[src/rtl/output_uart_tx.sv]
// Output-port UART: buffers 16-bit CPU output words in a FIFO and sends each
// one as two 8N1 frames (low byte first) on a registered, idle-high tx line.
module output_uart_tx #(
  parameter int unsigned CLKS_PER_BIT = 16,
  parameter int unsigned DEPTH        = 4
) (
  input  logic                         clk,
  input  logic                         rst,
  input  logic [15:0]                  wr_data,
  input  logic                         wr_en,
  output logic                         full,
  output logic [$clog2(DEPTH+1)-1:0]   count,
  output logic                         busy,
  output logic                         overflow,
  output logic                         tx
);

  localparam int unsigned PTR_W = $clog2(DEPTH);
  localparam int unsigned CNT_W = $clog2(DEPTH + 1);
  localparam int unsigned TCK_W = $clog2(CLKS_PER_BIT);
  localparam logic [TCK_W-1:0] LAST_TICK = TCK_W'(CLKS_PER_BIT - 1);
  localparam logic [CNT_W-1:0] ALMOST    = CNT_W'(DEPTH - 1);

  typedef enum logic [1:0] {IDLE, START, DATA, STOP} state_t;

  state_t             state;
  logic [TCK_W-1:0]   tick;
  logic [2:0]         bit_idx;
  logic               byte_idx;
  logic [15:0]        shreg;
  logic [PTR_W-1:0]   rd_ptr;
  logic [PTR_W-1:0]   wr_ptr;
  logic [15:0]        mem [DEPTH];
  logic               push;
  logic               pop;

  // Both decisions use registered state only: a push at full is dropped even
  // when the serializer pops in the same cycle.
  assign push = wr_en & ~full;
  assign pop  = (state == IDLE) && (count != '0);

  always_ff @(posedge clk) begin
    if (push) mem[wr_ptr] <= wr_data;
  end

  // FIFO pointers, occupancy, full flag and sticky overflow
  always_ff @(posedge clk or negedge rst) begin
    if (!rst) begin
      wr_ptr   <= '0;
      rd_ptr   <= '0;
      count    <= '0;
      full     <= 1'b0;
      overflow <= 1'b0;
    end else begin
      if (push) wr_ptr <= wr_ptr + PTR_W'(1);
      if (pop)  rd_ptr <= rd_ptr + PTR_W'(1);
      case ({push, pop})
        2'b10: begin
          count <= count + CNT_W'(1);
          full  <= (count == ALMOST);
        end
        2'b01: begin
          count <= count - CNT_W'(1);
          full  <= 1'b0;
        end
        default: begin
          count <= count;
          full  <= full;
        end
      endcase
      if (wr_en && full) overflow <= 1'b1;
    end
  end

  // Serializer: shreg shifts right once per data bit, so after the low byte
  // its bottom eight bits already hold the high byte.
  always_ff @(posedge clk or negedge rst) begin
    if (!rst) begin
      state    <= IDLE;
      tx       <= 1'b1;
      busy     <= 1'b0;
      tick     <= '0;
      bit_idx  <= '0;
      byte_idx <= 1'b0;
      shreg    <= '0;
    end else begin
      case (state)
        IDLE: begin
          tick <= '0;
          tx   <= 1'b1;
          if (pop) begin
            shreg    <= mem[rd_ptr];
            byte_idx <= 1'b0;
            bit_idx  <= '0;
            tx       <= 1'b0;
            busy     <= 1'b1;
            state    <= START;
          end
        end
        START: begin
          if (tick == LAST_TICK) begin
            tick  <= '0;
            tx    <= shreg[0];
            state <= DATA;
          end else begin
            tick <= tick + TCK_W'(1);
          end
        end
        DATA: begin
          if (tick == LAST_TICK) begin
            tick  <= '0;
            shreg <= {1'b0, shreg[15:1]};
            if (bit_idx == 3'd7) begin
              tx    <= 1'b1;
              state <= STOP;
            end else begin
              bit_idx <= bit_idx + 3'd1;
              tx      <= shreg[1];
            end
          end else begin
            tick <= tick + TCK_W'(1);
          end
        end
        STOP: begin
          if (tick == LAST_TICK) begin
            tick <= '0;
            if (!byte_idx) begin
              byte_idx <= 1'b1;
              bit_idx  <= '0;
              tx       <= 1'b0;
              state    <= START;
            end else begin
              tx    <= 1'b1;
              busy  <= 1'b0;
              state <= IDLE;
            end
          end else begin
            tick <= tick + TCK_W'(1);
          end
        end
        default: begin
          tx    <= 1'b1;
          busy  <= 1'b0;
          state <= IDLE;
        end
      endcase
    end
  end

endmodule

[config.mk]
export PLATFORM = asap7
export DESIGN_NAME = output_uart_tx
export DESIGN_NICKNAME = d
export VERILOG_FILES = /design/src/rtl/output_uart_tx.sv
export SDC_FILE = /design/constraint.sdc
export NUM_CORES = 1
export LEC_CHECK = 0
export BUFFER_PORTS_ARGS = -buffer_cell BUFx2_ASAP7_75t_R
export CORE_UTILIZATION = 40
export CORNER = BC
export DETAILED_ROUTE_END_ITERATION = 6
export PLACE_DENSITY = 0.7
export SETUP_SLACK_MARGIN = 15.0
export SKIP_CTS_REPAIR_TIMING = 1
export SYNTH_ARGS = -nofsm -noshare
export SYNTH_HDL_FRONTEND = slang
export SYNTH_SLANG_ARGS = --single-unit
[constraint.sdc]
# times in ps, capacitances in fF
create_clock -name clk -period 250 [get_ports clk]
set_clock_uncertainty 10 [all_clocks]
set_input_delay 37.5 -clock clk [delete_from_list [all_inputs] [get_ports clk]]
set_output_delay 37.5 -clock clk [all_outputs]
set_load 3 [all_outputs]
Yosys cells after proc, flatten, opt, wreduce, memory -nomap -nowiden

Memories as Yosys holds them, arrays and structs flattened.
Cells that the tools add are included.

$add $sub $neg: 6
Multipliers: 0
Divide/modulo/power cells: 0
$lt $le $gt $ge: 0
Eq/ne operators: 16
Shift-type cells: 0
Muxes and demuxes: 36
Bitwise gates (word level): 2
Reductions and logical operators: 15

Operators by type and width:

| operator                                      | number |
|---|---|
| 2-to-1 mux 16 bit                             | 2 |
| one-hot mux 16 bit (2 select lines)           | 1 |
| inequality test 2 bit, second input constant  | 8 |
| 2-to-1 mux 3 bit                              | 5 |
| 2-to-1 mux 1 bit                              | 14 |
| 2-to-1 mux 2 bit                              | 5 |
| one-hot mux 3 bit (3 select lines)            | 1 |
| AND reduction 3 bit                           | 3 |
| one-hot mux 2 bit (4 select lines)            | 1 |
| one-hot mux 4 bit (2 select lines)            | 1 |
| adder 3 x 1 -> 3 bit, second input constant   | 2 |
| == test 2 bit, second input constant          | 3 |
| one-hot mux 1 bit (2 select lines)            | 3 |
| one-hot mux 3 bit (2 select lines)            | 1 |
| AND reduction 6 bit                           | 1 |
| nonzero test 2 bit                            | 3 |
| nonzero test 3 bit                            | 2 |
| AND reduction 5 bit                           | 1 |
| adder 2 x 1 -> 2 bit, second input constant   | 2 |
| adder 4 x 1 -> 4 bit, second input constant   | 1 |
| == test 2 x 1 -> 1 bit, second input constant | 2 |
| == test 4 bit, second input constant          | 1 |
| 2-to-1 mux 4 bit                              | 1 |
| one-hot mux 1 bit (4 select lines)            | 1 |
| other kinds (9)                               | 10 |

Register bits: 37
Latch bits: 0
Bits in writable memories: 64
Memory bits (read-only): 0
Input port bits: 19
Output and inout port bits: 7
Word-level logic and storage cells: 88
Memories kept: 1

Memories:

| memory | words | width | read ports | clocked after memory_dff | write ports | line | text |
|---|---|---|---|---|---|---|---|
| mem    | 4     | 16    | 1          | 0                        | 1           | 33   | `logic [15:0] mem [DEPTH];` |

Logic depth before layout (Yosys ltp)

Gate-level depths: netlist (run 1).

Word-level depth: 4
Mapped depth: 8
Gate-level depth less buffers: 5

Worst setup path after synthesis (run 1)

No wires, ideal clock.

Path kind: reg2reg
Start point: reg tick[0]
End point: reg shreg[10]
Setup time: 14.9 ps
Data arrival time: 165.8 ps
Required time: 225.1 ps
Setup slack: 59.2 ps
Cell stages (with the launch flop): 7
Path buffers: 1
Period minus slack after synthesis: 190.8 ps
Cells stage by stage: DFFASRHQNx1 -> OR3x2 -> OR2x6 -> OA21x2 -> BUFx12f -> AND2x4 -> AOI21x1

Longest elaborated chain between the ends: 3

RTL lines:

| what                            | line | text |
|---|---|---|
| from (decl)                     | 27   | `logic [TCK_W-1:0] tick;` |
| from (signal assigned)          | 106  | `tick <= tick + TCK_W'(1);` |
| from (signal assigned)          | 121  | `tick <= tick + TCK_W'(1);` |
| from (signal assigned)          | 138  | `tick <= tick + TCK_W'(1);` |
| == test 4 bit                   | 110  | `if (tick == LAST_TICK) begin` |
| inequality test 2 bit (no line) | --   |  |
| AND reduction 3 bit (no line)   | --   |  |
| to (signal assigned)            | 92   | `shreg <= mem[rd_ptr];` |
| to (signal assigned)            | 112  | `shreg <= {1'b0, shreg[15:1]};` |
| to (decl)                       | 30   | `logic [15:0] shreg;` |

Every way passes these cells.
A chain may end at the register's enable or synchronous reset.

Worst setup path in the final report (run 1)

Start point: reg state[1]
End point: reg shreg[13]

Longest elaborated chain between the ends: 4
Elaborated cells on any way between the ends: 8
Those cells by class: eq/ne: 3; mux: 1; reduce/logical: 4

RTL lines:

| what                            | line   | text |
|---|---|---|
| from (decl)                     | 26     | `state_t state;` |
| from (signal assigned)          | 79     | `state <= IDLE;` |
| from (signal assigned)          | 97     | `state <= START;` |
| from (signal assigned)          | 104    | `state <= DATA;` |
| zero test 2 bit                 | 40, 87 |  |
| logical AND 1 bit               | 40     | `assign pop = (state == IDLE) && (count != '0);` |
| inequality test 2 bit (no line) | --     |  |
| AND reduction 3 bit (no line)   | --     |  |

Parallel ways exist; a longest one is shown, timed or not.

==> flow_summary.json, run 1 <==
{
  "portBuffers": 25,
  "gp_congestion": 0.5146,
  "grtUsageTotal": 0.06505,
  "grt-ovfl-total": 0,
  "relSlewSlack": 0.6857,
  "yosysTopAreaCell": "DFFHQNx1",
  "dieWidth_um": 15.03,
  "yosysWarnings": 1,
  "grt_pass1_vias": 4013,
  "drive_gt1_frac": 0.3044,
  "avgSynthCellArea_um2": 0.1463,
  "post-route-period-util": 0.9154,
  "vdd_drop_max_mv": 6.728,
  "fin_tns_setup_ps": 0,
  "cp-start-kind": "flop",
  "power.leakage_nw": 44.96,
  "ioPinCount": 26,
  "synth_top_area_frac": 0.2750,
  "initial_core_util": 0.4127,
  "rsz0062_at_grt": "false",
  "setup_violations": 0,
  "clock_latency_ps": 51,
  "slew_viol_final": 0,
  "ys_seq_area_frac": 0.4816,
  "top_usage_layer": "M2",
  "cts_tree": "built",
  "ant_nets": 0,
  "power_density_nw_per_um2": 27970,
  "n_antenna_cell": 0,
  "cts_buffers": 9,
  "core_area_um2": 164.5,
  "m2_usage": 0.1457,
  "fp.dieH_um": 15.03,
  "m4_usage": 0.01079,
  "clock-sinks": 101,
  "ys_seq_elements": 101,
  "first_pass_iters": 3,
  "nNetsFinal": 556,
  "netlist_area_um2": 67.87,
  "cts_max_level": 3,
  "synth.distinct_cells": 37,
  "cts_buffer_depth": 2,
  "setup_ws_ps": 21.14,
  "min_period_ps": 228.9,
  "path_clk_slew_ps": 23,
  "routed_wl_um": 1164,
  "die-area_um2": 225.8,
  "timing.final.hold_violations": 0,
  "cts_root_buf": "BUFx4",
  "tightest_slew_ps": 100.6,
  "drv_cap": 0,
  "num_vias": 4293,
  "status": "finished clean",
  "num_rows": 47,
  "place_ws_ps": 28.75,
  "hpwlAfterDp_um": 786.9,
  "crit_type": "flop to flop",
  "via_per_inst": 6.750,
  "grt_pass1_wl_um": 1918,
  "final_area_um2": 75.98,
  "fmax_mhz": 4369,
  "drc": 0,
  "wire_per_inst_um": 1.830,
  "worstPathRequired_ps": 276,
  "cp.arrival_ps": 254,
  "whs_ps": 1.497,
  "place_area_um2": 72.23,
  "grt_max_degree": 33,
  "power_mw": 2.125,
  "synth_cells": 464,
  "end_kind": "flop",
  "area_growth_pct": 11.94,
  "synth_ff_type": "DFFHQNx1",
  "first_iter_violations": 88,
  "synth-async-reset-ratio": 0.3663,
  "synth_area_leaders": "DFFHQNx1 27%, DFFASRHQNx1 21%, AO21x1 14%, NOR2x1 8.9%, AND2x2 5.2%",
  "hold_class": "input port to asynchronous set/reset pin",
  "path_max_fanout": 15,
  "m3_usage": 0.1341
}
-- metal layers --
layer / vias up / wire [um]
M1: 1691 / -
M2: 2407 / 453
M3: 165 / 602
M4: 30 / 70
M5: 0 / 37
M6: 0 / 0
M7: - / 0
-- metrics by stage --
stage          instances    util
3_5_place_dp         601  0.4392
4_1_cts              617  0.4535
6_report             636  0.4620
2_1_floorplan        500       -
3_3_place_gp         601  0.4392
5_1_grt              636  0.4620
-- final cells by class --
class                           count  area [um^2]
Clock inverter                      1      0.07290
Clock buffer                       15        2.289
Sequential cell                   101        32.69
Tie cell                           37        1.618
Inverter                           19       0.8748
Tap cell                           94        2.741
Fill cell                         791        88.49
Multi-Input combinational cell    313        31.43
Timing Repair Buffer               56        4.257
-- cell usage after synthesis, types with 5 or more instances --
master	n
AO21x1	108
NOR2x1	69
DFFHQNx1	64
AND2x2	40
DFFASRHQNx1	37
BUFx2	20
AOI21x1	18
INVx1	18
OA222x2	15
AND2x4	10
OA21x2	7
OAI21x1	6
XNOR2x2	6
BUFx3	5
-- flip-flops by register name, indices dropped and copies added (netlist names), 2 cells and up --
signal   flops
bit_idx      3
state        2
count        3
wr_ptr       2
mem         64
tick         4
shreg       16
rd_ptr       2
-- layout by cell type (no fill, tap or decap), drive strengths merged, types with 3 or more instances in the layout --
cell type / instances
OA222: 15
DFFASRHQN: 37
OR3: 3
AND4: 4
AO21: 108
AOI21: 18
OR4: 3
OA21: 7
NAND2: 5
AND3: 5
OAI21: 6
TIEHI: 37
BUF: 71
INV: 20
OR2: 4
XNOR2: 7
NOR2: 70
DFFHQN: 64
AND2: 50
-- critical path, cell delays in order, from the launching register on --
cell and delay [ps]:
DFFASRHQNx1 75, NAND2x2 37, NOR2x2 25, AO21x1 20, BUFx3 27, AOI21x1 12
-- report_power, final --
group | switching (mW) | internal (mW)
sequential | 0.161 | 0.957
combinational | 0.218 | 0.344
clock | 0.203 | 0.241
-- worst paths after layout --
path,from,endpoint,slack [ps],cells past startpoint
hold / removal,rst,wr_ptr[0]$_DFFE_PN0P_,1,3
setup reg to reg,state[1]$_DFFE_PN0P_,shreg[13]$_DFFE_PN0P_,21,5
setup / recovery,state[1]$_DFFE_PN0P_,shreg[13]$_DFFE_PN0P_,21,5
min in group clk,wr_data[15],mem[2][15]$_DFFE_PP_,5,3
max in group asynchronous,rst,tx$_DFFE_PN1P_,198,3
hold reg to reg,tx$_DFFE_PN1P_,tx$_DFFE_PN1P_,28,1
-- cell families after synthesis --
logic type	synth area share
flops	0.4816
buf+inv	0.05456
simple gates	0.2024
other cells	0.0006445
compound gates	0.2417
xor+xnor	0.01912
No activity file was read; power rests on OpenSTA's default activity.
==> run 2: changes to the inputs <==
CORE_MARGIN = 2   (was unset)
==> flow_summary.json, run 2 (synthesized netlist as in run 1, its figures left out) <==
{
  "status": "finished clean",
  "setup_ws_ps": 20.43,
  "place_ws_ps": 28.91,
  "wire_per_inst_um": 1.903,
  "cts_max_level": 3,
  "core_area_um2": 164.5,
  "critPathBufInv": 1,
  "clock_latency_ps": 50,
  "cp_top_family": "flip-flops",
  "grt_pass1_wl_um": 1968,
  "wl_m3_um": 630,
  "portBuffers": 25,
  "path_cells": "NAND2x2 > NOR2x2 > AO21x1 > BUFx3 > AOI21x1",
  "final_cell_mix": "108 x AO21x1, 69 x NOR2x1, 64 x DFFHQNx1, 46 x BUFx2, 40 x AND2x2",
  "slew_viol_final": 0,
  "num_vias": 4301,
  "tightest_slew_ps": 86.06,
  "relSlewSlack": 0.7311,
  "cts_buffer_depth": 2,
  "nNetsFinal": 561,
  "fin_tns_setup_ps": 0,
  "top_regs": "mem: 64 flops, shreg: 16 flops, tick: 4 flops",
  "path_max_fanout": 15,
  "crit_slowest_cell": "DFFASRHQNx1",
  "power_density_nw_per_um2": 26940,
  "ioPinCount": 26,
  "crit_type": "flop to flop",
  "grt_max_degree": 33,
  "cts_tree": "built",
  "vdd_drop_max_mv": 4.980,
  "fmax_mhz": 4356,
  "largest_reg_flops": 64,
  "critPathMaxStageDelay_ps": 74,
  "final_common_cell": "AO21x1",
  "clock-sinks": 101,
  "finalNonFillerCells": 641,
  "first_iter_violations": 86,
  "largest_register": "mem",
  "ant_nets": 0,
  "wl_m2_um": 466,
  "grtUsageTotal": 0.05304,
  "num_rows": 47,
  "worstPathRequired_ps": 276,
  "dieWidth_um": 17.03,
  "min_period_ps": 229.6,
  "setup_violations": 0,
  "first_pass_iters": 3,
  "power.leakage_nw": 45.09,
  "post-route-period-util": 0.9183,
  "gp_congestion": 0.5346,
  "cts_buffers": 9,
  "drv_cap": 0,
  "drive_gt1_frac": 0.3108,
  "drc": 0,
  "fp.dieH_um": 17.03,
  "timing.final.hold_violations": 0,
  "hpwlAfterDp_um": 844.3,
  "grt-ovfl-total": 0,
  "end_kind": "flop",
  "rsz0062_at_grt": "false",
  "power_mw": 2.047,
  "initial_core_util": 0.4127,
  "dp.cells": 604,
  "routed_wl_um": 1220,
  "die-area_um2": 289.9,
  "cts_root_buf": "BUFx4",
  "grt_pass1_vias": 4001,
  "cp-start-kind": "flop",
  "wl_m4_um": 71,
  "fillers": 784,
  "cp.arrival_ps": 255,
  "hold_class": "input port to flop",
  "area_growth_pct": 11.94,
  "path_clk_slew_ps": 22,
  "n_antenna_cell": 0,
  "via_per_inst": 6.710
}
[run 2: power by group]
group | internal (mW) | total [mW] | leakage (nW) | switching (mW)
Sequential | 0.957 | 1.12 | 14.0 | 0.162
Clock | 0.152 | 0.362 | 1.42 | 0.209
Combinational | 0.346 | 0.566 | 29.7 | 0.220
[run 2: worst register-to-register path, stage by stage, from the launching register on]
cell and delay [ps]:
DFFASRHQNx1 74, NAND2x2 40, NOR2x2 26, AO21x1 21, BUFx3 27, AOI21x1 19
[run 2: cell type report]
cell class,count,area (um^2),area share
clock buffers,11,1.385,0.01823
clock inverters,5,0.3937,0.005181
inverters,19,0.8748,0.01151
multi-input cells,313,31.43,0.4137
flip-flops and latches,101,32.69,0.4302
well taps,94,2.741,0.03608
tie cells,37,1.618,0.02130
repair buffers,61,4.841,0.06371
[run 2: worst paths after layout]
check                                             end  slack (ps)            startpoint  cells after the start
worst max-delay path            shreg[13]$_DFFE_PN0P_          20  state[1]$_DFFE_PN0P_                      5
worst min-delay path              mem[3][4]$_DFFE_PP_           4            wr_data[4]                      3
worst max register to register  shreg[13]$_DFFE_PN0P_          20  state[1]$_DFFE_PN0P_                      5
worst min register to register         tx$_DFFE_PN1P_          29        tx$_DFFE_PN1P_                      1
max in group asynchronous        shreg[3]$_DFFE_PN0P_         169                   rst                      5
min in group asynchronous        shreg[9]$_DFFE_PN0P_          10                   rst                      4
[run 2: per-layer routing]
metal | global-route usage | part of all wire | up-vias
M5 | 0.02100 | 0.042 | 0
M3 | 0.1110 | 0.52 | 172
M2 | 0.1144 | 0.38 | 2390
M1 | - | - | 1702
M4 | 0.01080 | 0.058 | 37
M7 | 0 | 0 | -
M6 | 0 | 0 | 0
[run 2: per-stage QoR]
step	hold WS, ps	utilization	area, um^2
floorplan	1.708	-	69.44
global placement	28.88	0.4418	72.67
detailed placement	29.73	0.4418	72.67
CTS	-15.41	0.4527	74.45
global route	1.664	0.4620	75.98
finish	4.350	0.4620	75.98
==> run 3: changes to the inputs <==
BUFFER_PORTS_ARGS = unset   (was -buffer_cell BUFx2_ASAP7_75t_R)
CTS_CLUSTER_DIAMETER = 30   (was unset)
DONT_BUFFER_PORTS = 1   (was unset)
PLACE_DENSITY = 0.69   (was 0.7)
==> flow_summary.json, run 3 (synthesized netlist as in run 1, its figures left out) <==
{
  "status": "finished clean",
  "fmax_mhz": 4585,
  "power.leakage_nw": 44.17,
  "area_growth_pct": 11.39,
  "nNetsFinal": 563,
  "end_kind": "flop",
  "place_area_um2": 70.29,
  "min_period_ps": 218.1,
  "die-area_um2": 289.9,
  "final_common_cell": "AO21x1",
  "place_ws_ps": 39.42,
  "initial_core_util": 0.4127,
  "drc": 0,
  "drive_gt1_frac": 0.3133,
  "fin_tns_setup_ps": 0,
  "n_antenna_cell": 0,
  "portBuffers": 0,
  "worstPathRequired_ps": 277,
  "core_area_um2": 164.5,
  "fp.dieH_um": 17.03,
  "cts_buffer_depth": 2,
  "vdd_drop_max_mv": 6.324,
  "gp_congestion": 0.5374,
  "cts_root_buf": "BUFx4",
  "num_rows": 47,
  "setup_violations": 0,
  "rsz0062_at_grt": "false",
  "grtUsageTotal": 0.05011,
  "routed_wl_um": 1186,
  "setup_ws_ps": 31.89,
  "crit_start": "state[0]$_DFFE_PN0P_",
  "top_regs": "mem: 64 flops, shreg: 16 flops, tick: 4 flops",
  "post-route-period-util": 0.8724,
  "timing.final.hold_violations": 0,
  "via_per_inst": 6.753,
  "hpwlAfterDp_um": 778.6,
  "slew_viol_final": 0,
  "hold_path_startpoint": "wr_data[1]",
  "drv_cap": 0,
  "clock_latency_ps": 50,
  "dieWidth_um": 17.03,
  "hold_class": "input port to flop",
  "path_max_fanout": 15,
  "tightest_slew_ps": 125.0,
  "ioPinCount": 26,
  "timing.rr.start": "state[0]$_DFFE_PN0P_",
  "first_pass_iters": 4,
  "cts_buffers": 9,
  "crit_type": "flop to flop",
  "grt-ovfl-total": 0,
  "num_vias": 4342,
  "relSlewSlack": 0.6094,
  "grt_max_degree": 38,
  "cts_max_level": 3,
  "ant_nets": 0,
  "cp.arrival_ps": 245,
  "final_area_um2": 75.60,
  "first_iter_violations": 101,
  "largest_reg_flops": 64,
  "path_clk_slew_ps": 22,
  "final_cell_mix": "108 x AO21x1, 69 x NOR2x1, 64 x DFFHQNx1, 57 x BUFx2, 40 x AND2x2",
  "grt_pass1_vias": 3767,
  "largest_register": "mem",
  "clock-sinks": 101,
  "cts_tree": "built",
  "wire_per_inst_um": 1.844,
  "power_density_nw_per_um2": 27020,
  "grt_pass1_wl_um": 1868,
  "cp-start-kind": "flop"
}
[run 3: area by class of cell]
cell class / instances / area [um^2]
sequential: 101 / 32.69
tie: 37 / 1.618
clock buffer: 14 / 1.298
inverter: 19 / 0.8748
tap: 94 / 2.741
clock inverter: 2 / 0.1458
timing repair buffer: 63 / 4.797
multi-input combinational: 313 / 31.43
fill: 772 / 88.87
[run 3: critical path, stage by stage, from the launching register on]
cell and delay (ps):
DFFASRHQNx1 69, NAND2x2 32, NOR2x2 25, AO21x1 20, BUFx3 25, AOI21x1 14
[run 3: worst paths after layout]
path | endpoint | slack, ps | cells after the start
worst max-delay path | shreg[11]$_DFFE_PN0P_ | 32 | 5
worst min-delay path | mem[1][1]$_DFFE_PP_ | 5 | 3
worst max register to register | shreg[11]$_DFFE_PN0P_ | 32 | 5
worst min register to register | tx$_DFFE_PN1P_ | 29 | 1
max in group asynchronous | tx$_DFFE_PN1P_ | 170 | 2
min in group asynchronous | overflow$_DFFE_PN0P_ | 9 | 2
[run 3: metal layers]
layer,global-route usage,up-vias,share of wire,wire [um]
M7,0,-,0,0
M1,-,1706,-,-
M3,0.1008,174,0.51,607
M2,0.1052,2428,0.40,470
M4,0.01653,34,0.057,68
M5,0.02213,0,0.033,39
M6,0,0,0,0
[run 3: where the power goes]
part	internal, mW	switching, mW	leakage (nW)
Combinational	0.378	0.227	29.1
Clock	0.118	0.199	1.02
Sequential	0.958	0.163	14.0
[run 3: stage by stage]
step                      instances  total power, mW  utilization  hold slack [ps]
after CTS                       590            1.967       0.4362           -44.44
final                           643            2.043       0.4597            4.623
after floorplan                 500            1.622            -            1.708
after global routing            643            2.106       0.4597            1.947
after detailed placement        574            1.666       0.4274            11.52
after global placement          574            1.659       0.4274            11.64
